Note: the PDK is modified. The flow below ran on ASAP7 with modified .lib files, in which the cells' delays, pin capacitances and power were randomly rescaled. The results are therefore not those of the original ASAP7. The other PDK files (.lef, .gds, wire RC) are unchanged.

### config.mk
export PLATFORM = asap7
export DESIGN_NAME = actor_channel_fifo
export DESIGN_NICKNAME = d
export VERILOG_FILES = /design/src/rtl/actor_channel_fifo.sv
export SDC_FILE = /design/constraint.sdc
export NUM_CORES = 1
export LEC_CHECK = 0
export BC_NLDM_LIB_FILES = /design/modified/asap7sc7p5t_AO_RVT_FF_nldm_211120.lib /design/modified/asap7sc7p5t_INVBUF_RVT_FF_nldm_220122.lib /design/modified/asap7sc7p5t_OA_RVT_FF_nldm_211120.lib /design/modified/asap7sc7p5t_SIMPLE_RVT_FF_nldm_211120.lib /design/modified/asap7sc7p5t_SEQ_RVT_FF_nldm_220123.lib
export BUFFER_PORTS_ARGS = -buffer_cell BUFx2_ASAP7_75t_R
export CAP_MARGIN = 10
export CORE_MARGIN = 1
export CORE_UTILIZATION = 45
export CORNER = BC
export CTS_CLUSTER_DIAMETER = 50
export DETAILED_ROUTE_END_ITERATION = 8
export PLACE_DENSITY = 0.72
export RECOVER_POWER = 50
export SYNTH_ARGS = -nofsm -noshare
export SYNTH_HDL_FRONTEND = slang
export SYNTH_SLANG_ARGS = --single-unit
### constraint.sdc
# times in ps, capacitances in fF
create_clock -name CLK -period 450 [get_ports CLK]
set_input_delay 45 -clock CLK [delete_from_list [all_inputs] [get_ports CLK]]
set_output_delay 45 -clock CLK [all_outputs]
set_load 1 [all_outputs]
### src/rtl/actor_channel_fifo.sv
// Receiving end of an actor output port: buffers single-token SEND/ACK transfers
// in a first-word-fall-through FIFO. Define ACTOR_CHANNEL_FIFO_STATUS_EN to add Occupancy/Overflow outputs.
module actor_channel_fifo #(
    parameter int DATA_WIDTH = 16,
    parameter int DEPTH_LOG2 = 4
) (
    input  logic                  CLK,
    input  logic                  RESET,
    input  logic                  In_SEND,
    input  logic [DATA_WIDTH-1:0] In_DATA,
    input  logic [15:0]           In_COUNT,
    output logic                  In_RDY,
    output logic                  In_ACK,
    output logic                  Out_SEND,
    output logic [DATA_WIDTH-1:0] Out_DATA,
    output logic [15:0]           Out_COUNT,
    input  logic                  Out_ACK
`ifdef ACTOR_CHANNEL_FIFO_STATUS_EN
    ,
    output logic [DEPTH_LOG2:0]   Occupancy,
    output logic                  Overflow
`endif
);

    localparam int DEPTH = 1 << DEPTH_LOG2;
    localparam logic [DEPTH_LOG2:0] OCC_FULL = (DEPTH_LOG2+1)'(DEPTH);

    logic [DATA_WIDTH-1:0] mem [DEPTH];
    logic [DEPTH_LOG2-1:0] wptr;
    logic [DEPTH_LOG2-1:0] rptr;
    logic [DEPTH_LOG2:0]   occ;
    logic                  full;
    logic                  empty;
    logic                  wr;
    logic                  rd;

    // Each transfer carries exactly one token, so the producer count is not needed.
    logic unused_count;
    assign unused_count = ^In_COUNT;

    assign full      = (occ == OCC_FULL);
    assign empty     = (occ == '0);
    assign In_RDY    = ~full;
    assign Out_SEND  = ~empty;
    assign wr        = In_SEND & In_RDY;
    assign rd        = Out_ACK & Out_SEND;
    assign In_ACK    = wr;
    assign Out_DATA  = empty ? '0 : mem[rptr];
    assign Out_COUNT = {15'b0, Out_SEND};

    always_ff @(posedge CLK) begin
        if (wr) begin
            mem[wptr] <= In_DATA;
        end
    end

    always_ff @(posedge CLK or posedge RESET) begin
        if (RESET) begin
            wptr <= '0;
            rptr <= '0;
            occ  <= '0;
        end else begin
            if (wr) begin
                wptr <= wptr + DEPTH_LOG2'(1);
            end
            if (rd) begin
                rptr <= rptr + DEPTH_LOG2'(1);
            end
            case ({wr, rd})
                2'b10:   occ <= occ + (DEPTH_LOG2+1)'(1);
                2'b01:   occ <= occ - (DEPTH_LOG2+1)'(1);
                default: occ <= occ;
            endcase
        end
    end

`ifdef ACTOR_CHANNEL_FIFO_STATUS_EN
    assign Occupancy = occ;

    always_ff @(posedge CLK or posedge RESET) begin
        if (RESET) begin
            Overflow <= 1'b0;
        end else if (In_SEND && !In_RDY) begin
            Overflow <= 1'b1;
        end
    end
`endif

endmodule

### asap7_excerpts/config.mk
# From asap7/config.mk (excerpt)
# A value set with ?= is a default, which the design's own settings replace.
export DONT_USE_CELLS          = *x1p*_ASAP7* *xp*_ASAP7*
export DONT_USE_CELLS          += SDF* ICG*
export PLACE_DENSITY ?= 0.60
export MIN_ROUTING_LAYER       ?= M2
export MIN_CLK_ROUTING_LAYER   ?= M4
export MAX_ROUTING_LAYER       ?= M7
### asap7_excerpts/tech.lef
# From asap7/lef/asap7_tech_1x_201209.lef (excerpt)
LAYER M2
  TYPE ROUTING ;
  DIRECTION HORIZONTAL ;
  WIDTH 0.018 ;
  PITCH 0.045 0.036 ;
END M2
LAYER M3
  TYPE ROUTING ;
  DIRECTION VERTICAL ;
  PITCH 0.036 ;
  WIDTH 0.018 ;
END M3
LAYER M4
  TYPE ROUTING ;
  DIRECTION HORIZONTAL ;
  PITCH 0.048 ;
  WIDTH 0.024 ;
END M4
LAYER M5
  TYPE ROUTING ;
  DIRECTION VERTICAL ;
  PITCH 0.048 ;
  WIDTH 0.024 ;
END M5
LAYER M6
  TYPE ROUTING ;
  DIRECTION HORIZONTAL ;
  PITCH 0.064 ;
  WIDTH 0.032 ;
END M6
LAYER M7
  TYPE ROUTING ;
  DIRECTION VERTICAL ;
  PITCH 0.064 ;
  WIDTH 0.032 ;
  TYPE ROUTING ;
  DIRECTION VERTICAL ;
END M7
# From asap7/lef/asap7sc7p5t_28_R_1x_220121a.lef (excerpt)
SITE asap7sc7p5t
  CLASS CORE ;
  SIZE 0.054 BY 0.270 ;
END asap7sc7p5t
### asap7_excerpts/setRC.tcl
# From asap7/setRC.tcl (excerpt)
# Resistance in kohm and capacitance in fF, per um of wire. Final timing uses extracted values instead.
set_layer_rc -layer M2 -resistance 4.62311E-02 -capacitance 1.84542E-01
set_layer_rc -layer M3 -resistance 3.63251E-02 -capacitance 1.53955E-01
set_layer_rc -layer M4 -resistance 2.03083E-02 -capacitance 1.89434E-01
set_layer_rc -layer M5 -resistance 1.93005E-02 -capacitance 1.71593E-01
set_layer_rc -layer M6 -resistance 1.18619E-02 -capacitance 1.76146E-01
set_layer_rc -layer M7 -resistance 1.25311E-02 -capacitance 1.47030E-01
set_wire_rc -signal -resistance 3.23151E-02 -capacitance 1.73323E-01
set_wire_rc -clock -resistance 5.13971E-02 -capacitance 1.44549E-01
### asap7_excerpts/modified/cells.lib
/* Modified .lib (not the original ASAP7 values) */
/* An excerpt, not the whole library; the values are the modified ones that the flow read. It holds,
   for a selection of cell families, the type with the most instances after synthesis of the first
   run. Some cells of the worst setup path after synthesis of the first run are included. Delay
   tables are given for some arcs of that path, cut to the rows and columns near its slews and
   loads. Where several tables fit an arc's edges, the slowest sets its delay; tables that set no
   delay on this path are left out. Further tables are examples, with their first few index points
   only. All files have the units and conditions of the first. Everything else is left out. */
/* /design/modified/asap7sc7p5t_AO_RVT_FF_nldm_211120.lib (modified) */
library (asap7sc7p5t_AO_RVT_FF_nldm_211120) {
  delay_model : table_lookup;
  capacitive_load_unit (1,ff);
  leakage_power_unit : "1pW";
  time_unit : "1ps";
  voltage_unit : "1V";
  nom_voltage : 0.77;
  lu_table_template (delay_template_7x7_x1) {
    variable_1 : input_net_transition;
    variable_2 : total_output_net_capacitance;
  }
  power_lut_template (power_template_7x7_x1) {
    variable_1 : input_transition_time;
    variable_2 : total_output_net_capacitance;
  }
  cell (AO21x1_ASAP7_75t_R) {
    area : 0.08748;
    leakage_power () {
      value : 96.7778;
    }
    pin (Y) {
      direction : output;
      function : "(A1 * A2) + (B)";
      max_capacitance : 46.08;
      timing () {
        related_pin : "A1";
        timing_sense : positive_unate;
        timing_type : combinational;
        cell_rise (delay_template_7x7_x1) {
          index_1 ("5, 10, 20");
          index_2 ("0.72, 1.44");
          values ( \
            "8.98301, 10.6402", \
            "9.62264, 11.2825", \
            "10.6817, 12.3719" \
          );
        }
      }
      internal_power () {
        related_pin : "B";
        when : "(!A1 * !A2)";
        rise_power (power_template_7x7_x1) {
          index_1 ("5, 10, 20");
          index_2 ("0.72, 1.44, 2.88");
          values ( \
            "0.0734922, 0.0769496, 0.0799479", \
            "0.0699634, 0.0728084, 0.0759118", \
            "0.0678972, 0.0704761, 0.0737535" \
          );
        }
      }
    }
    pin (A1) {
      direction : input;
      capacitance : 0.694409;
    }
    pin (A2) {
      direction : input;
      capacitance : 0.710274;
    }
    pin (B) {
      direction : input;
      capacitance : 0.710599;
    }
  }
}
/* /design/modified/asap7sc7p5t_INVBUF_RVT_FF_nldm_220122.lib (modified) */
library (asap7sc7p5t_INVBUF_RVT_FF_nldm_211120) {
  lu_table_template (delay_template_7x7_x1) {
    variable_1 : input_net_transition;
    variable_2 : total_output_net_capacitance;
  }
  cell (BUFx2_ASAP7_75t_R) {
    area : 0.0729;
    leakage_power () {
      value : 96.5462;
    }
    pin (Y) {
      direction : output;
      function : "A";
      max_capacitance : 92.16;
      timing () {
        related_pin : "A";
        timing_sense : positive_unate;
        timing_type : combinational;
        cell_rise (delay_template_7x7_x1) {
          index_1 ("5, 10, 20");
          index_2 ("1.44, 2.88");
          values ( \
            "8.08479, 9.54185", \
            "9.05625, 10.5096", \
            "10.7779, 12.2221" \
          );
        }
      }
    }
    pin (A) {
      direction : input;
      capacitance : 0.450093;
    }
  }
  cell (INVx1_ASAP7_75t_R) {
    area : 0.04374;
    leakage_power () {
      value : 32.29;
    }
    pin (Y) {
      direction : output;
      function : "!A";
      max_capacitance : 46.08;
      timing () {
        related_pin : "A";
        timing_sense : negative_unate;
        timing_type : combinational;
        cell_rise (delay_template_7x7_x1) {
          index_1 ("5, 10, 20, 40");
          index_2 ("0.72, 1.44, 2.88");
          values ( \
            "4.11845, 5.68443, 8.75088", \
            "5.29046, 7.01793, 10.0706", \
            "6.94907, 9.24368, 12.8594", \
            "9.26608, 12.309, 17.1526" \
          );
        }
      }
    }
    pin (A) {
      direction : input;
      capacitance : 0.738413;
    }
  }
}
/* /design/modified/asap7sc7p5t_OA_RVT_FF_nldm_211120.lib (modified) */
library (asap7sc7p5t_OA_RVT_FF_nldm_211120) {
  lu_table_template (delay_template_7x7_x1) {
    variable_1 : input_net_transition;
    variable_2 : total_output_net_capacitance;
  }
  cell (OA211x2_ASAP7_75t_R) {
    area : 0.11664;
    leakage_power () {
      value : 81.3038;
    }
    pin (Y) {
      direction : output;
      function : "(A1 * B * C) + (A2 * B * C)";
      max_capacitance : 92.16;
    }
    pin (A1) {
      direction : input;
      capacitance : 0.465403;
    }
    pin (A2) {
      direction : input;
      capacitance : 0.49056;
    }
    pin (B) {
      direction : input;
      capacitance : 0.375835;
    }
    pin (C) {
      direction : input;
      capacitance : 0.384644;
    }
  }
  cell (OA21x2_ASAP7_75t_R) {
    area : 0.10206;
    pin (Y) {
      direction : output;
      function : "(A1 * B) + (A2 * B)";
      max_capacitance : 92.16;
      timing () {
        related_pin : "A2";
        timing_sense : positive_unate;
        timing_type : combinational;
        cell_rise (delay_template_7x7_x1) {
          index_1 ("10, 20");
          index_2 ("1.44, 2.88");
          values ( \
            "15.9289, 18.3663", \
            "18.546, 20.9772" \
          );
        }
      }
    }
    pin (A1) {
      direction : input;
      capacitance : 0.531787;
    }
    pin (A2) {
      direction : input;
      capacitance : 0.557701;
    }
    pin (B) {
      direction : input;
      capacitance : 0.547236;
    }
  }
}
/* /design/modified/asap7sc7p5t_SIMPLE_RVT_FF_nldm_211120.lib (modified) */
library (asap7sc7p5t_SIMPLE_RVT_FF_nldm_250407) {
  lu_table_template (delay_template_7x7) {
    variable_1 : input_net_transition;
    variable_2 : total_output_net_capacitance;
  }
  power_lut_template (power_template_7x7) {
    variable_1 : input_transition_time;
    variable_2 : total_output_net_capacitance;
  }
  cell (AND4x1_ASAP7_75t_R) {
    area : 0.10206;
    cell_leakage_power : 53.5471;
    leakage_power () {
      value : 53.5471;
    }
    pin (Y) {
      direction : output;
      function : "(A * B * C * D)";
      max_capacitance : 46.08;
    }
    pin (A) {
      direction : input;
      capacitance : 0.631286;
    }
    pin (B) {
      direction : input;
      capacitance : 0.589305;
    }
    pin (C) {
      direction : input;
      capacitance : 0.587627;
    }
    pin (D) {
      direction : input;
      capacitance : 0.604854;
    }
  }
  cell (AND4x2_ASAP7_75t_R) {
    area : 0.11664;
    pin (Y) {
      direction : output;
      function : "(A * B * C * D)";
      max_capacitance : 92.16;
      timing () {
        related_pin : "A";
        timing_sense : positive_unate;
        timing_type : combinational;
        cell_rise (delay_template_7x7) {
          index_1 ("10, 20");
          index_2 ("2.88, 5.76");
          values ( \
            "21.7839, 25.8846", \
            "23.8095, 27.9031" \
          );
        }
      }
    }
    pin (A) {
      direction : input;
      capacitance : 0.630574;
    }
    pin (B) {
      direction : input;
      capacitance : 0.589096;
    }
    pin (C) {
      direction : input;
      capacitance : 0.586912;
    }
    pin (D) {
      direction : input;
      capacitance : 0.603934;
    }
  }
  cell (FAx1_ASAP7_75t_R) {
    area : 0.20412;
    cell_leakage_power : 145.43;
    leakage_power () {
      value : 145.43;
    }
    pin (CON) {
      direction : output;
      function : "(!A * !B) + (!A * !CI) + (!B * !CI)";
      max_capacitance : 46.08;
      timing () {
        related_pin : "CI";
        timing_sense : negative_unate;
        timing_type : combinational;
        when : "(A * !B)";
        cell_fall (delay_template_7x7) {
          index_1 ("5, 10, 20");
          index_2 ("0.72, 1.44, 2.88");
          values ( \
            "6.8133, 8.69823, 12.3869", \
            "7.71193, 9.61155, 13.3176", \
            "9.51402, 11.4737, 15.1898" \
          );
        }
      }
    }
    pin (SN) {
      direction : output;
      function : "(A * B * !CI) + (A * !B * CI) + (!A * B * CI) + (!A * !B * !CI)";
      max_capacitance : 46.08;
    }
    pin (A) {
      direction : input;
      capacitance : 2.22718;
    }
    pin (B) {
      direction : input;
      capacitance : 2.44376;
    }
    pin (CI) {
      direction : input;
      capacitance : 1.79991;
    }
  }
  cell (NAND2x1_ASAP7_75t_R) {
    area : 0.08748;
    cell_leakage_power : 62.7996;
    leakage_power () {
      value : 62.7996;
    }
    pin (Y) {
      direction : output;
      function : "(!A) + (!B)";
      max_capacitance : 46.08;
      timing () {
        related_pin : "A";
        timing_sense : negative_unate;
        timing_type : combinational;
        cell_rise (delay_template_7x7) {
          index_1 ("5, 10, 20");
          index_2 ("0.72, 1.44");
          values ( \
            "5.58356, 7.02518", \
            "6.76367, 8.2139", \
            "8.8519, 10.5774" \
          );
        }
      }
      internal_power () {
        related_pin : "B";
        rise_power (power_template_7x7) {
          index_1 ("5, 10, 20");
          index_2 ("0.72, 1.44, 2.88");
          values ( \
            "0.165755, 0.181224, 0.195377", \
            "0.151178, 0.164599, 0.180209", \
            "0.146025, 0.154054, 0.164825" \
          );
        }
      }
    }
    pin (A) {
      direction : input;
      capacitance : 1.19767;
    }
    pin (B) {
      direction : input;
      capacitance : 1.19941;
    }
  }
  cell (NOR2x1_ASAP7_75t_R) {
    area : 0.08748;
    cell_leakage_power : 42.6618;
    leakage_power () {
      value : 42.6618;
    }
    pin (Y) {
      direction : output;
      function : "(!A * !B)";
      max_capacitance : 46.08;
      timing () {
        related_pin : "A";
        timing_sense : negative_unate;
        timing_type : combinational;
        cell_rise (delay_template_7x7) {
          index_1 ("5, 10");
          index_2 ("0.72, 1.44, 2.88");
          values ( \
            "5.28561, 6.75721, 9.63547", \
            "6.23502, 7.75359, 10.6463" \
          );
        }
      }
    }
    pin (A) {
      direction : input;
      capacitance : 1.20928;
    }
    pin (B) {
      direction : input;
      capacitance : 1.22565;
    }
  }
  cell (OR4x1_ASAP7_75t_R) {
    area : 0.10206;
    cell_leakage_power : 66.2414;
    leakage_power () {
      value : 66.2414;
    }
    pin (Y) {
      direction : output;
      function : "(A) + (B) + (C) + (D)";
      max_capacitance : 46.08;
      timing () {
        related_pin : "C";
        timing_sense : positive_unate;
        timing_type : combinational;
        cell_fall (delay_template_7x7) {
          index_1 ("20, 40");
          index_2 ("0.72, 1.44");
          values ( \
            "24.3508, 26.8725", \
            "26.969, 29.586" \
          );
        }
      }
    }
    pin (A) {
      direction : input;
      capacitance : 0.584668;
    }
    pin (B) {
      direction : input;
      capacitance : 0.546144;
    }
    pin (C) {
      direction : input;
      capacitance : 0.544977;
    }
    pin (D) {
      direction : input;
      capacitance : 0.561094;
    }
  }
  cell (TIEHIx1_ASAP7_75t_R) {
    area : 0.04374;
    cell_leakage_power : 0.769713;
    leakage_power () {
      value : 0.769713;
    }
    pin (H) {
      direction : output;
      function : "1";
    }
  }
  cell (XNOR2x2_ASAP7_75t_R) {
    area : 0.16038;
    cell_leakage_power : 168.258;
    leakage_power () {
      value : 168.258;
    }
    pin (Y) {
      direction : output;
      function : "(A * B) + (!A * !B)";
      max_capacitance : 92.16;
      timing () {
        related_pin : "B";
        timing_sense : non_unate;
        timing_type : combinational;
        cell_rise (delay_template_7x7) {
          index_1 ("5, 10");
          index_2 ("1.44, 2.88, 5.76");
          values ( \
            "15.0075, 16.6896, 19.6955", \
            "16.0935, 17.7704, 20.7799" \
          );
        }
      }
    }
    pin (A) {
      direction : input;
      capacitance : 1.11471;
    }
    pin (B) {
      direction : input;
      capacitance : 1.04477;
    }
  }
}
/* /design/modified/asap7sc7p5t_SEQ_RVT_FF_nldm_220123.lib (modified) */
library (asap7sc7p5t_SEQ_RVT_FF_nldm_220123) {
  lu_table_template (delay_template_7x7) {
    variable_1 : input_net_transition;
    variable_2 : total_output_net_capacitance;
  }
  power_lut_template (passive_power_template_7x1) {
    variable_1 : input_transition_time;
  }
  cell (DFFASRHQNx1_ASAP7_75t_R) {
    area : 0.37908;
    pin (QN) {
      direction : output;
      function : "IQN";
      max_capacitance : 46.08;
      timing () {
        related_pin : "CLK";
        timing_sense : non_unate;
        timing_type : rising_edge;
        cell_rise (delay_template_7x7) {
          index_1 ("5, 10");
          index_2 ("2.88, 5.76");
          values ( \
            "28.7093, 34.7097", \
            "29.6567, 35.6558" \
          );
        }
      }
    }
    pin (CLK) {
      direction : input;
      capacitance : 0.573593;
    }
    pin (D) {
      direction : input;
      capacitance : 0.710709;
    }
    pin (RESETN) {
      direction : input;
      capacitance : 0.915316;
    }
    pin (SETN) {
      direction : input;
      capacitance : 1.32748;
    }
    ff (IQN,IQNN) {
      clear : "!SETN";
      clocked_on : "CLK";
      next_state : "!D";
      preset : "!RESETN";
    }
  }
  cell (DFFHQNx1_ASAP7_75t_R) {
    area : 0.2916;
    leakage_power () {
      value : 106.996;
    }
    pin (QN) {
      direction : output;
      function : "IQN";
      max_capacitance : 46.08;
    }
    pin (CLK) {
      direction : input;
      capacitance : 0.595091;
      internal_power () {
        when : "(!D * !QN)";
        fall_power (passive_power_template_7x1) {
          index_1 ("5, 10");
          values ( \
            "0.70074, 0.695084" \
          );
        }
      }
    }
    pin (D) {
      direction : input;
      capacitance : 0.708339;
    }
    ff (IQN,IQNN) {
      clocked_on : "CLK";
      next_state : "!D";
    }
  }
}
Results with the modified .lib:
# After elaboration in Yosys (flattened, before gate mapping)
# Memories as Yosys holds them, arrays and structs flattened.
# Cells that the tools add are included.
# word_totals
reg_bits	13
mem_bits_rw	256
in_bits	36
elab_cells	21
mem_count	1
# op_classes
addsub	4
eq_ne	3
muxes	4
n_bitwise	4
n_reduce_logical	2
# memory_table
memory	words	width	read_ports	rd_ports_with_merged_regs	wr	line_no	source
mem	16	16	1	0	1	28	logic [DATA_WIDTH-1:0] mem [DEPTH];
# ops
cell	count
$mux W16	1
$pmux W5 S2	1
$add A4 B1 Y4 const B	2
$add A5 B1 Y5 const B	1
$eq A5 B5 Y1 const B	1
$logic_not A5 Y1	1
$sub A5 B1 Y5 const B	1
$and A1 B1 Y1	2
$eq A2 B1 Y1 const B	1
$eq A2 B2 Y1 const B	1
$mux W1	2
$not A1 Y1	2
$reduce_bool A2 Y1	1

# Depth between registers and ports, before layout
# Gate-level depths: netlist of the first run.
# depth
word_depth	5
mapped_depth	10

# Worst setup path after synthesis of the first run
# Ideal clock, no wire load.
# synth_timing
path_type	register to register
from	register occ[2]
to	register occ[3]
setup_ps	9.0
arrival_ps	179.8
slack_ps	261.2
path_stages_with_launch	11
path_buffers	0
cell_sequence	DFFASRHQNx1 > AND4x2 > OA21x2 > AND2x2 > FAx1 > INVx1 > FAx1 > OR4x1 > INVx1 > OR4x1 > XNOR2x2
# synth_via
elab_chain_len	5
# synth_rtl
element	line_no	source
from (decl)	31	logic [DEPTH_LOG2:0] occ;
from (signal assigned)	70	2'b10: occ <= occ + (DEPTH_LOG2+1)'(1);
from (signal assigned)	71	2'b01: occ <= occ - (DEPTH_LOG2+1)'(1);
$eq A5 B5 Y1 or $logic_not A5 Y1 (tied branches)	41, 42	
$not A1 Y1 (on tied branches)	43, 44	
$and A1 B1 Y1 (on tied branches)	45, 46	
$eq A2 B1 Y1 or $eq A2 B2 Y1 (tied branches)	69	case ({wr, rd})
$pmux W5 S2 or $reduce_bool A2 Y1 (tied branches)	n/a	
# Parallel ways exist; a longest one is shown, timed or not.
# A chain may end at the register's enable or synchronous reset.

# Final worst setup path of the first run
# layout_timing
from	register occ[2]
to	memory mem[8][9]
# layout_via
elab_chain_len	5
# layout_rtl
element	line_no	source
$eq A5 B5 Y1	41	assign full = (occ == OCC_FULL);
$not A1 Y1	43	assign In_RDY = ~full;
$and A1 B1 Y1	45	assign wr = In_SEND & In_RDY;
$mux W1	52	if (wr) begin
$mux W1 (not written as such)	53	mem[wptr] <= In_DATA;
to (decl)	28	
# No other way between the ends.

# The excerpt's cells in the synthesized netlist of the first run
# synth_cell_usage
lib_cell	count	total_area_um2
DFFHQNx1	256	74.650
NAND2x1	210	18.371
AO21x1	178	15.571
NOR2x1	166	14.522
INVx1	146	6.386
BUFx2	130	9.477
OA211x2	128	14.930
OA21x2	50	5.103
OR4x1	34	3.470
DFFASRHQNx1	13	4.928
AND4x1	11	1.123
XNOR2x2	7	1.123
FAx1	2	0.408
AND4x2	1	0.117
TIEHIx1	1	0.044
other types (18)	125	14.974
total	1458	185.195

# Worst setup path after synthesis of the first run, arc by arc
# Ideal clock, no wire load.
# synth_path_start
path_type	register to register
launch_clock_arrival_ps	0.0
# synth_path_arcs
lib_cell	pins	edge_in_out	in_slew_ps	fanout	load_cap_fF	arc_delay_ps	t_out_ps
DFFASRHQNx1	CLK -> QN	rise -> rise	0.0	6	3.54	29.1	29.1
AND4x2	A -> Y	rise -> rise	19.3	7	4.96	26.6	55.8
OA21x2	A2 -> Y	rise -> rise	17.5	2	2.05	18.9	74.7
AND2x2	B -> Y	rise -> rise	10.1	4	5.63	17.5	92.2
FAx1	CI -> CON	rise -> fall	15.9	3	1.85	11.8	103.9
INVx1	A -> Y	fall -> rise	17.4	1	1.80	9.5	113.5
FAx1	CI -> CON	rise -> fall	12.1	4	2.44	12.6	126.0
OR4x1	C -> Y	fall -> fall	20.4	1	0.74	24.5	150.5
INVx1	A -> Y	fall -> rise	8.8	1	0.58	4.7	155.2
OR4x1	A -> Y	rise -> rise	5.2	1	1.04	9.7	165.0
XNOR2x2	B -> Y	rise -> rise	7.9	1	0.71	14.8	179.8
# synth_capture
arrival_ps	179.8
t_required_ps	441.0
slack_ps	261.2

Results with the modified .lib:
==> out/results.tsv, run 1 <==
stage	metric	value	unit
grt	grt_usage	0.08658	
floorplanning	initial_core_util	0.4577	
routing	routed_wl	3.630	mm
sta	hold_violations	0	
synth	synth_top_cell_by_area	DFFHQNx1	
grt	first_global_vias	10417	
floorplanning	dieArea	496.7	µm²
routing	routedWlPerCell	2.284	µm
synth	yosysWarningCount	1	
cts	clock-sinks	269	
floorplanning	design.core.area	404.6	µm²
grt	grt_max_degree	76	
grt	grt_first_pass_wirelength	5.527	mm
sta	worst_slew_pin_slew	232.2	ps
pwr	p_leak	0.09831	µW
final_layout	area_growth	3.055	%
final_layout	layout_commonest_cell	DFFHQNx1	
routing	dr.first_iter.drc_count	221	
grt	overflow	0	
setup_path	timing.rr.end	mem[8][9]	
setup_path	end_kind	register	
sta	setup_tns	0	ps
sta	fin_crit	316.7	ps
setup_path	reg2reg_depth	6	
sta	rsz0062_at_grt	no	
sta	period_share	0.7038	
floorplanning	dieHeight	22.29	µm
pwr	p_per_area	25610	mW/mm²
cts	cts_buffer_depth	3	
sta	setup_viol	0	
synth	synth.ff_latch_count	269	
cts	ctsResizeCount	0	
final_layout	final_cell_mix	DFFHQNx1, NAND2x1, AO21x1	
sta	fmaxAchievable	3.158	GHz
cts	cts_made_buffers	40	
cts	hold_buffers	0	
synth	synth_cell_types	33	
placed_design	hpwl	2.117	mm
routing	vias	11820	
final_layout	utilization	0.4717	
flow_run	cap_violations	0	
setup_path	worstSetupPathType	reg -> reg	
final_layout	drive_above_1_share	0.2165	
placed_design	pre_cts_ws	200.1	ps
setup_path	path_cells	AND4x1 -> AO21x1 -> INVx1 -> AND5x1 -> NAND2x1 -> OAI21x1	
setup_path	worstSetupStartpoint	occ[2]	
cts	clock_latency	42	ps
sta	finalWorstSetupSlack	133.3	ps
setup_path	crit_path_max_incr_delay	109	ps
final_layout	nets	1460	
routing	vias_per_cell	7.439	
floorplanning	row_count	74	
setup_path	cpMaxStageDelayCell	AND5x1	
synth	ys.flop_type	DFFHQNx1	
floorplanning	io_pins	71	
final_layout	final_cells	1589	
synth	netlist_instances	1458	
cts	cts.reportedPaths.clkPinSlew	7	ps
setup_path	critPathRequiredTime	485	ps
cts	cts_root_buffer	BUFx4	
setup_path	arrival	351	ps
cts	cts_setup_buffers	0	
placed_design	gp_congestion	0.5445	
worst_hold_path	holdCritPathClass	in -> async	
setup_path	critPathMaxFanout	36	
pwr	ir_drop	6360	µV
routing	drc	0	
synth	synth-seq-area-share	0.4297	
sta	skew	3.673	ps
placed_design	post-place-cells	1528	
cts	htree_num_levels	2	
synth	synth_async_sr_flop_share	0.04833	
synth	synth_area_per_cell	0.1270	µm²
synth	synth.area.top_cells	DFFHQNx1, NAND2x1, AO21x1, OA211x2, NOR2x1	
setup_path	r2r_start	occ[2]	
synth	synth_area	185.2	µm²
synth	synth_top_area_share	0.4031	
placed_design	portBuffers	39	
cts	cts_tree	done	
routing	first_pass_iters	4	
routing	postRouteAntennaNets	0	
floorplanning	die_w	22.29	µm
setup_path	ff2ff_setup_slack	133	ps
setup_path	startpoint_type	register	
status	status	completed	
sta	drv_slew	0	
sta	slew_headroom	0.2745	
final_layout	antenna_cells	0	
-- metal layers --
layer | up-vias | global-route usage | wire length (µm)
M7 | - | 0 | 0
M6 | 0 | 0 | 0
M5 | 2 | 0.01793 | 88
M4 | 84 | 0.02239 | 341
M3 | 569 | 0.1626 | 1630
M2 | 6493 | 0.2200 | 1570
M1 | 4672 | - | -
-- how the worst max path moves through the flow --
stage	endpoint	slack, ps	cells after the start
floorplan	occ[3]	261	10
global placement	Out_DATA[9]	201	5
detailed placement	mem[9][5]	200	7
CTS	Out_DATA[9]	156	5
global route	mem[8][9]	125	6
finish	mem[8][9]	133	6
-- flip-flops by register name (all words and copies together), names as in the netlist --
name and cells:
mem 256, occ 5, rptr 4, wptr 4
-- per-stage QoR --
| step | hold slack [ps] | cell area (µm²) | power (µW) |
|---|---|---|---|
| finish | 22.68 | 190.9 | 4887 |
| global route | 21.33 | 190.9 | 5055 |
| CTS | 20.91 | 191.7 | 4897 |
| detailed placement | 23.37 | 182.2 | 4066 |
| global placement | 23.13 | 182.2 | 4044 |
| floorplan | 22.64 | 186.3 | 3830 |
-- cell families (layout without fill, tap and decap cells) --
family | after synthesis | count (layout) | share of synthesized area
DFF | 269 | 269 | 0.4297
xor gates and xnor gates | 9 | 9 | 0.007794
other | 2 | 28 | 0.0004724
AOI/OAI and AO/OA | 425 | 425 | 0.2370
and+or+nand+nor | 446 | 446 | 0.2194
adders and majority gates | 2 | 2 | 0.002204
buffers and inverters | 305 | 262 | 0.1034
-- final cells by class --
| type | count | area [µm²] |
|---|---|---|
| fill | 1996 | 213.7 |
| multi-input combinational | 882 | 85.66 |
| sequential | 269 | 79.58 |
| clock buffer | 59 | 9.317 |
| inverter | 147 | 6.430 |
| tap | 148 | 4.316 |
| timing repair buffer | 54 | 4.214 |
| tie | 28 | 1.225 |
| clock inverter | 2 | 0.1166 |
-- critical path: cells and delay by family (launching register included) --
family / cells / cell delay (ps)
and+or+nand+nor: 3 / 163
buffers and inverters: 1 / 57
DFF: 1 / 32
AOI/OAI and AO/OA: 2 / 29
-- report_power, final --
group	total [µW]	internal [µW]	switching [µW]	leakage [µW]
Sequential	2160	1730	428	0.0285
Combinational	1900	932	966	0.0608
Clock	831	489	342	0.00901
Total	4890	3150	1740	0.0983
-- synthesized netlist by cell type (2+ instances only) --
library cell  count
OR5x1             3
BUFx2           130
NAND2x1         210
OA21x2           50
BUFx3            17
AND2x2            8
DFFASRHQNx1      13
AO22x1           16
AO21x1          178
XNOR2x2           7
AOI21x1           2
OR2x2             2
OA211x2         128
NOR2x1          166
AND5x2            4
INVx1           146
DFFHQNx1        256
AND3x1            5
FAx1              2
AND4x1           11
BUFx6f           10
OAI21x1          49
XOR2x2            2
OR4x1            34
No activity file was read; power rests on OpenSTA's default activity.
==> inputs of run 2 (changes only) <==
- PLACE_DENSITY: 0.72 -> 0.74
- clock period: 450 -> 275 ps (I/O delays scaled with it)
Results with the modified .lib:
==> run 2 against run 1 <==
Worst setup slack worse by 110 ps. Non-clock buffer count up 20. Total power up 65%. Die area unchanged. Global-route usage up 0.13 points. Cell area up 1.4%. Flip-flop and latch count unchanged. Clock power up 68%. Via count up 1.5%. Critical path depth up 1. First-iteration DRC count up 50%.
==> out/results.tsv, run 2 (synthesis results as in run 1) <==
stage	metric	value	unit
floorplanning	design.core.area	404.6	µm²
worst_hold_path	holdCritPathClass	in -> async	
setup_path	cpMaxStageDelayCell	DFFASRHQNx1	
cts	ctsResizeCount	0	
final_layout	area_growth	4.535	%
floorplanning	dieArea	496.7	µm²
routing	routed_wl	3.643	mm
pwr	power	8074	µW
sta	hold_violations	0	
final_layout	nets	1480	
routing	vias	12000	
floorplanning	dieHeight	22.29	µm
cts	htree_num_levels	2	
setup_path	startpoint_type	register	
flow_run	cap_violations	0	
placed_design	pre_cts_ws	70.38	ps
setup_path	timing.rr.end	mem[8][6]	
setup_path	crit_family	simple AND/OR/NAND/NOR gates	
cts	cts_root_buffer	BUFx4	
final_layout	top_register	mem	
routing	dr.first_iter.drc_count	331	
pwr	p_per_area	41710	mW/mm²
final_layout	reg.largest.list	mem (256), occ (5)	
cts	cts_made_buffers	40	
pwr	p_leak	0.1011	µW
placed_design	portBuffers	39	
routing	drc	0	
pwr	ir_drop	10210	µV
setup_path	reg2reg_depth	7	
floorplanning	die_w	22.29	µm
setup_path	path_cells	INVx1 -> NOR2x1 -> BUFx3 -> OA211x2 -> OR4x1 -> AO22x1 -> BUFx2	
routing	vias_per_cell	7.458	
grt	grt_usage	0.08792	
placed_design	gp_congestion	0.5637	
final_layout	antenna_cells	0	
cts	cts.reportedPaths.clkPinSlew	7	ps
setup_path	crit_path_max_incr_delay	30	ps
sta	drv_slew	0	
sta	finalWorstSetupSlack	24.59	ps
sta	fmaxAchievable	3.993	GHz
final_layout	final_cell_mix	DFFHQNx1, NAND2x1, AO21x1	
final_layout	n_fill_cell	1959	
grt	first_global_vias	10636	
grt	overflow	0	
final_layout	drive_above_1_share	0.2293	
routing	postRouteAntennaNets	0	
sta	fin_crit	250.4	ps
setup_path	r2r_start	occ[2]	
sta	setup_viol	0	
cts	cts_tree	done	
sta	skew	2.611	ps
cts	cts_setup_buffers	0	
final_layout	largest_reg_flops	256	
final_layout	multiInputGateArea	86.01	µm²
grt	grt_max_degree	56	
cts	clock-sinks	269	
setup_path	end_kind	output pin	
floorplanning	io_pins	71	
setup_path	critPathRequiredTime	248	ps
final_layout	utilization	0.4785	
setup_path	ff2ff_setup_slack	53	ps
setup_path	worstSetupPathType	reg -> out	
sta	rsz0062_at_grt	no	
setup_path	critPathMaxFanout	17	
final_layout	layout_commonest_cell	DFFHQNx1	
grt	grt_first_pass_wirelength	5.645	mm
sta	worst_slew_pin_slew	110.2	ps
floorplanning	initial_core_util	0.4577	
placed_design	hpwl	2.261	mm
cts	cts_buffer_depth	3	
status	status	completed	
routing	first_pass_iters	4	
final_layout	seq_area	79.58	µm²
cts	clock_latency	42	ps
sta	setup_tns	0	ps
cts	hold_buffers	0	
setup_path	arrival	223	ps
sta	slew_headroom	0.6556	
routing	routedWlPerCell	2.264	µm
setup_path	crit_buf_inv	3	
floorplanning	row_count	74	
sta	period_share	0.9106	
-- run 2: layer usage --
layer,wire (µm),global-route usage
M2,1437,0.2106
M3,1721,0.1722
M4,394,0.02680
M5,90,0.01890
M6,0,0
M7,0,0
-- run 2: area by class of cell --
class | instances | area share
clock buffers | 59 | 0.04963
clock inverters | 2 | 0.0006025
inverters | 147 | 0.03336
multi-input cells | 882 | 0.4443
flip-flops and latches | 269 | 0.4111
well taps | 148 | 0.02229
tie cells | 28 | 0.006326
repair buffers | 74 | 0.03246
-- run 2: where the power goes --
part | switching, µW | internal [µW]
sequential | 692 | 2830
clock | 563 | 836
combinational | 1610 | 1540
total | 2870 | 5210
-- run 2: metrics by stage --
step / area (µm²) / std cells / hold slack, ps
4_1_cts: 194.2 / 1609 / 3.267
2_1_floorplan: 186.3 / 1484 / 22.64
6_report: 193.6 / 1609 / 4.566
3_5_place_dp: 184.5 / 1548 / 23.36
5_1_grt: 193.6 / 1609 / 2.847
3_3_place_gp: 184.5 / 1548 / 23.14
-- run 2: worst max path at each step --
stage | from | to | slack, ps | cells after the start
6_report | rptr[2] | Out_DATA[9] | 25 | 7
5_1_grt | rptr[2] | Out_DATA[9] | 17 | 7
4_1_cts | rptr[2] | Out_DATA[9] | 24 | 7
3_5_place_dp | rptr[2] | Out_DATA[9] | 70 | 7
3_3_place_gp | rptr[2] | Out_DATA[9] | 70 | 7
2_1_floorplan | occ[2] | occ[3] | 86 | 10
==> inputs of run 3 (changes only) <==
- CORE_ASPECT_RATIO: unset -> 0.7
Results with the modified .lib:
==> run 3 against run 2 <==
Non-clock buffer count is the same. Final cell count shrank 3.5%. Via count is essentially flat. Wire length grew 1.0%. Cell area shrank 1.9%. Total power shrank 2.6%. Clock skew grew 3.4 ps.
==> out/results.tsv, run 3 (synthesis results as in run 1) <==
stage	metric	value	unit
setup_path	end_kind	output pin	
placed_design	gp_congestion	0.5488	
routing	vias	11993	
routing	wl_m3	1.593	mm
routing	postRouteAntennaNets	0	
grt	overflow	0	
sta	fmaxAchievable	3.851	GHz
placed_design	post-place-cells	1524	
sta	fin_crit	259.7	ps
floorplanning	dieArea	498.0	µm²
floorplanning	design.core.area	405.0	µm²
cts	cts_made_buffers	17	
pwr	p_leak	0.09880	µW
floorplanning	io_pins	71	
worst_hold_path	holdCritPathClass	in -> async	
setup_path	arrival	232	ps
final_layout	top_register	mem	
setup_path	cp.depth	5	
sta	setup_tns	0	ps
final_layout	final_cells	1552	
routing	dr_wl_m4	439	µm
sta	drv_slew	0	
setup_path	ff2ff_setup_slack	34	ps
setup_path	crit_family	compound AO/OA/AOI/OAI gates	
setup_path	critPathRequiredTime	248	ps
sta	setup_viol	0	
sta	period_share	0.9444	
pwr	power	7862	µW
placed_design	portBuffers	39	
final_layout	area_growth	2.575	%
grt	grt_usage	0.08698	
final_layout	final_cell_mix	DFFHQNx1, NAND2x1, AO21x1	
cts	cts_root_buffer	BUFx8	
setup_path	reg2reg_depth	7	
final_layout	multiInputGateArea	86.18	µm²
routing	drc	0	
routing	vias_per_cell	7.727	
routing	routed_wl	3.681	mm
cts	cts.reportedPaths.clkPinSlew	12	ps
cts	clock-sinks	269	
floorplanning	dieHeight	18.97	µm
setup_path	cpMaxStageDelayCell	DFFASRHQNx1	
final_layout	reg.largest.list	mem (256), occ (5)	
sta	hold_ws	7.076	ps
grt	first_global_vias	10309	
status	status	completed	
sta	skew	5.967	ps
sta	worst_slew_pin_slew	126.5	ps
final_layout	layout_commonest_cell	DFFHQNx1	
sta	slew_headroom	0.6048	
setup_path	r2r_start	occ[2]	
final_layout	seq_area	79.58	µm²
final_layout	nets	1457	
final_layout	n_fill_cell	1882	
routing	dr.first_iter.drc_count	274	
cts	ctsResizeCount	0	
setup_path	critPathMaxFanout	64	
setup_path	startpoint_type	register	
setup_path	worstSetupPathType	reg -> out	
setup_path	timing.rr.end	mem[8][8]	
floorplanning	initial_core_util	0.4573	
cts	cts_setup_buffers	0	
grt	grt_max_degree	65	
floorplanning	row_count	62	
final_layout	drive_above_1_share	0.2122	
routing	wl_m2	1.567	mm
flow_run	cap_violations	0	
pwr	ir_drop	10320	µV
grt	grt_first_pass_wirelength	5.558	mm
cts	htree_num_levels	1	
placed_design	hpwl	2.258	mm
routing	first_pass_iters	4	
setup_path	crit_path_max_incr_delay	48	ps
sta	rsz0062_at_grt	no	
cts	clock_latency	40	ps
floorplanning	die_w	26.25	µm
setup_path	crit_buf_inv	2	
setup_path	worstSetupEndpoint	Out_DATA[3]	
cts	cts_buffer_depth	3	
setup_path	worstSetupStartpoint	rptr[1]	
final_layout	largest_reg_flops	256	
pwr	p_per_area	41390	mW/mm²
cts	hold_buffers	0	
setup_path	path_cells	BUFx6f -> OA211x2 -> OR4x1 -> AO22x1 -> BUFx2	
sta	hold_violations	0	
final_layout	antenna_cells	0	
routing	routedWlPerCell	2.372	µm
cts	cts_tree	done	
## run 3: changes by cell type in the layout (fill, tap and decap cells not counted), sizes merged
cell,before,now
BUF,133,100
## run 3: area by class of cell
class | instances | area share
tap | 124 | 0.01903
multi-input combinational | 882 | 0.4537
clock inverter | 2 | 0.0009210
clock buffer | 26 | 0.03546
tie | 28 | 0.006447
timing repair buffer | 74 | 0.03154
inverter | 147 | 0.03400
sequential | 269 | 0.4189
## run 3: worst min-delay path by stage
stage               startpoint    endpoint  slack (ps)  cells past startpoint
floorplan           mem[7][10]  mem[7][10]          23                      1
global placement     mem[7][8]   mem[7][8]          23                      1
detailed placement   mem[7][0]   mem[7][0]          23                      1
CTS                      RESET     rptr[2]           6                      2
global route             RESET     rptr[2]           8                      2
finish                   RESET     rptr[3]           7                      2
## run 3: stage by stage
step / instance area [µm²] / worst slack, ps / util
after floorplan: 186.3 / 86.24 / -
after global placement: 183.6 / 70.62 / 0.4534
after detailed placement: 183.6 / 70.67 / 0.4534
after CTS: 190.5 / 27.26 / 0.4705
after global routing: 190.0 / 16.03 / 0.4691
final: 190.0 / 15.30 / 0.4691
## run 3: layer usage
metal  part of all wire  up-vias  global-route usage
M6                    0        0                   0
M2                 0.43     6639              0.2291
M4                 0.12       77             0.02623
M5                0.022        0             0.01375
M3                 0.43      621              0.1571
M7                    0        -                   0
M1                    -     4656                   -
## run 3: power by group
group | leakage, µW | internal, µW | switching [µW]
Sequential | 0.0285 | 2820 | 698
Clock | 0.00751 | 637 | 553
Combinational | 0.0628 | 1540 | 1620
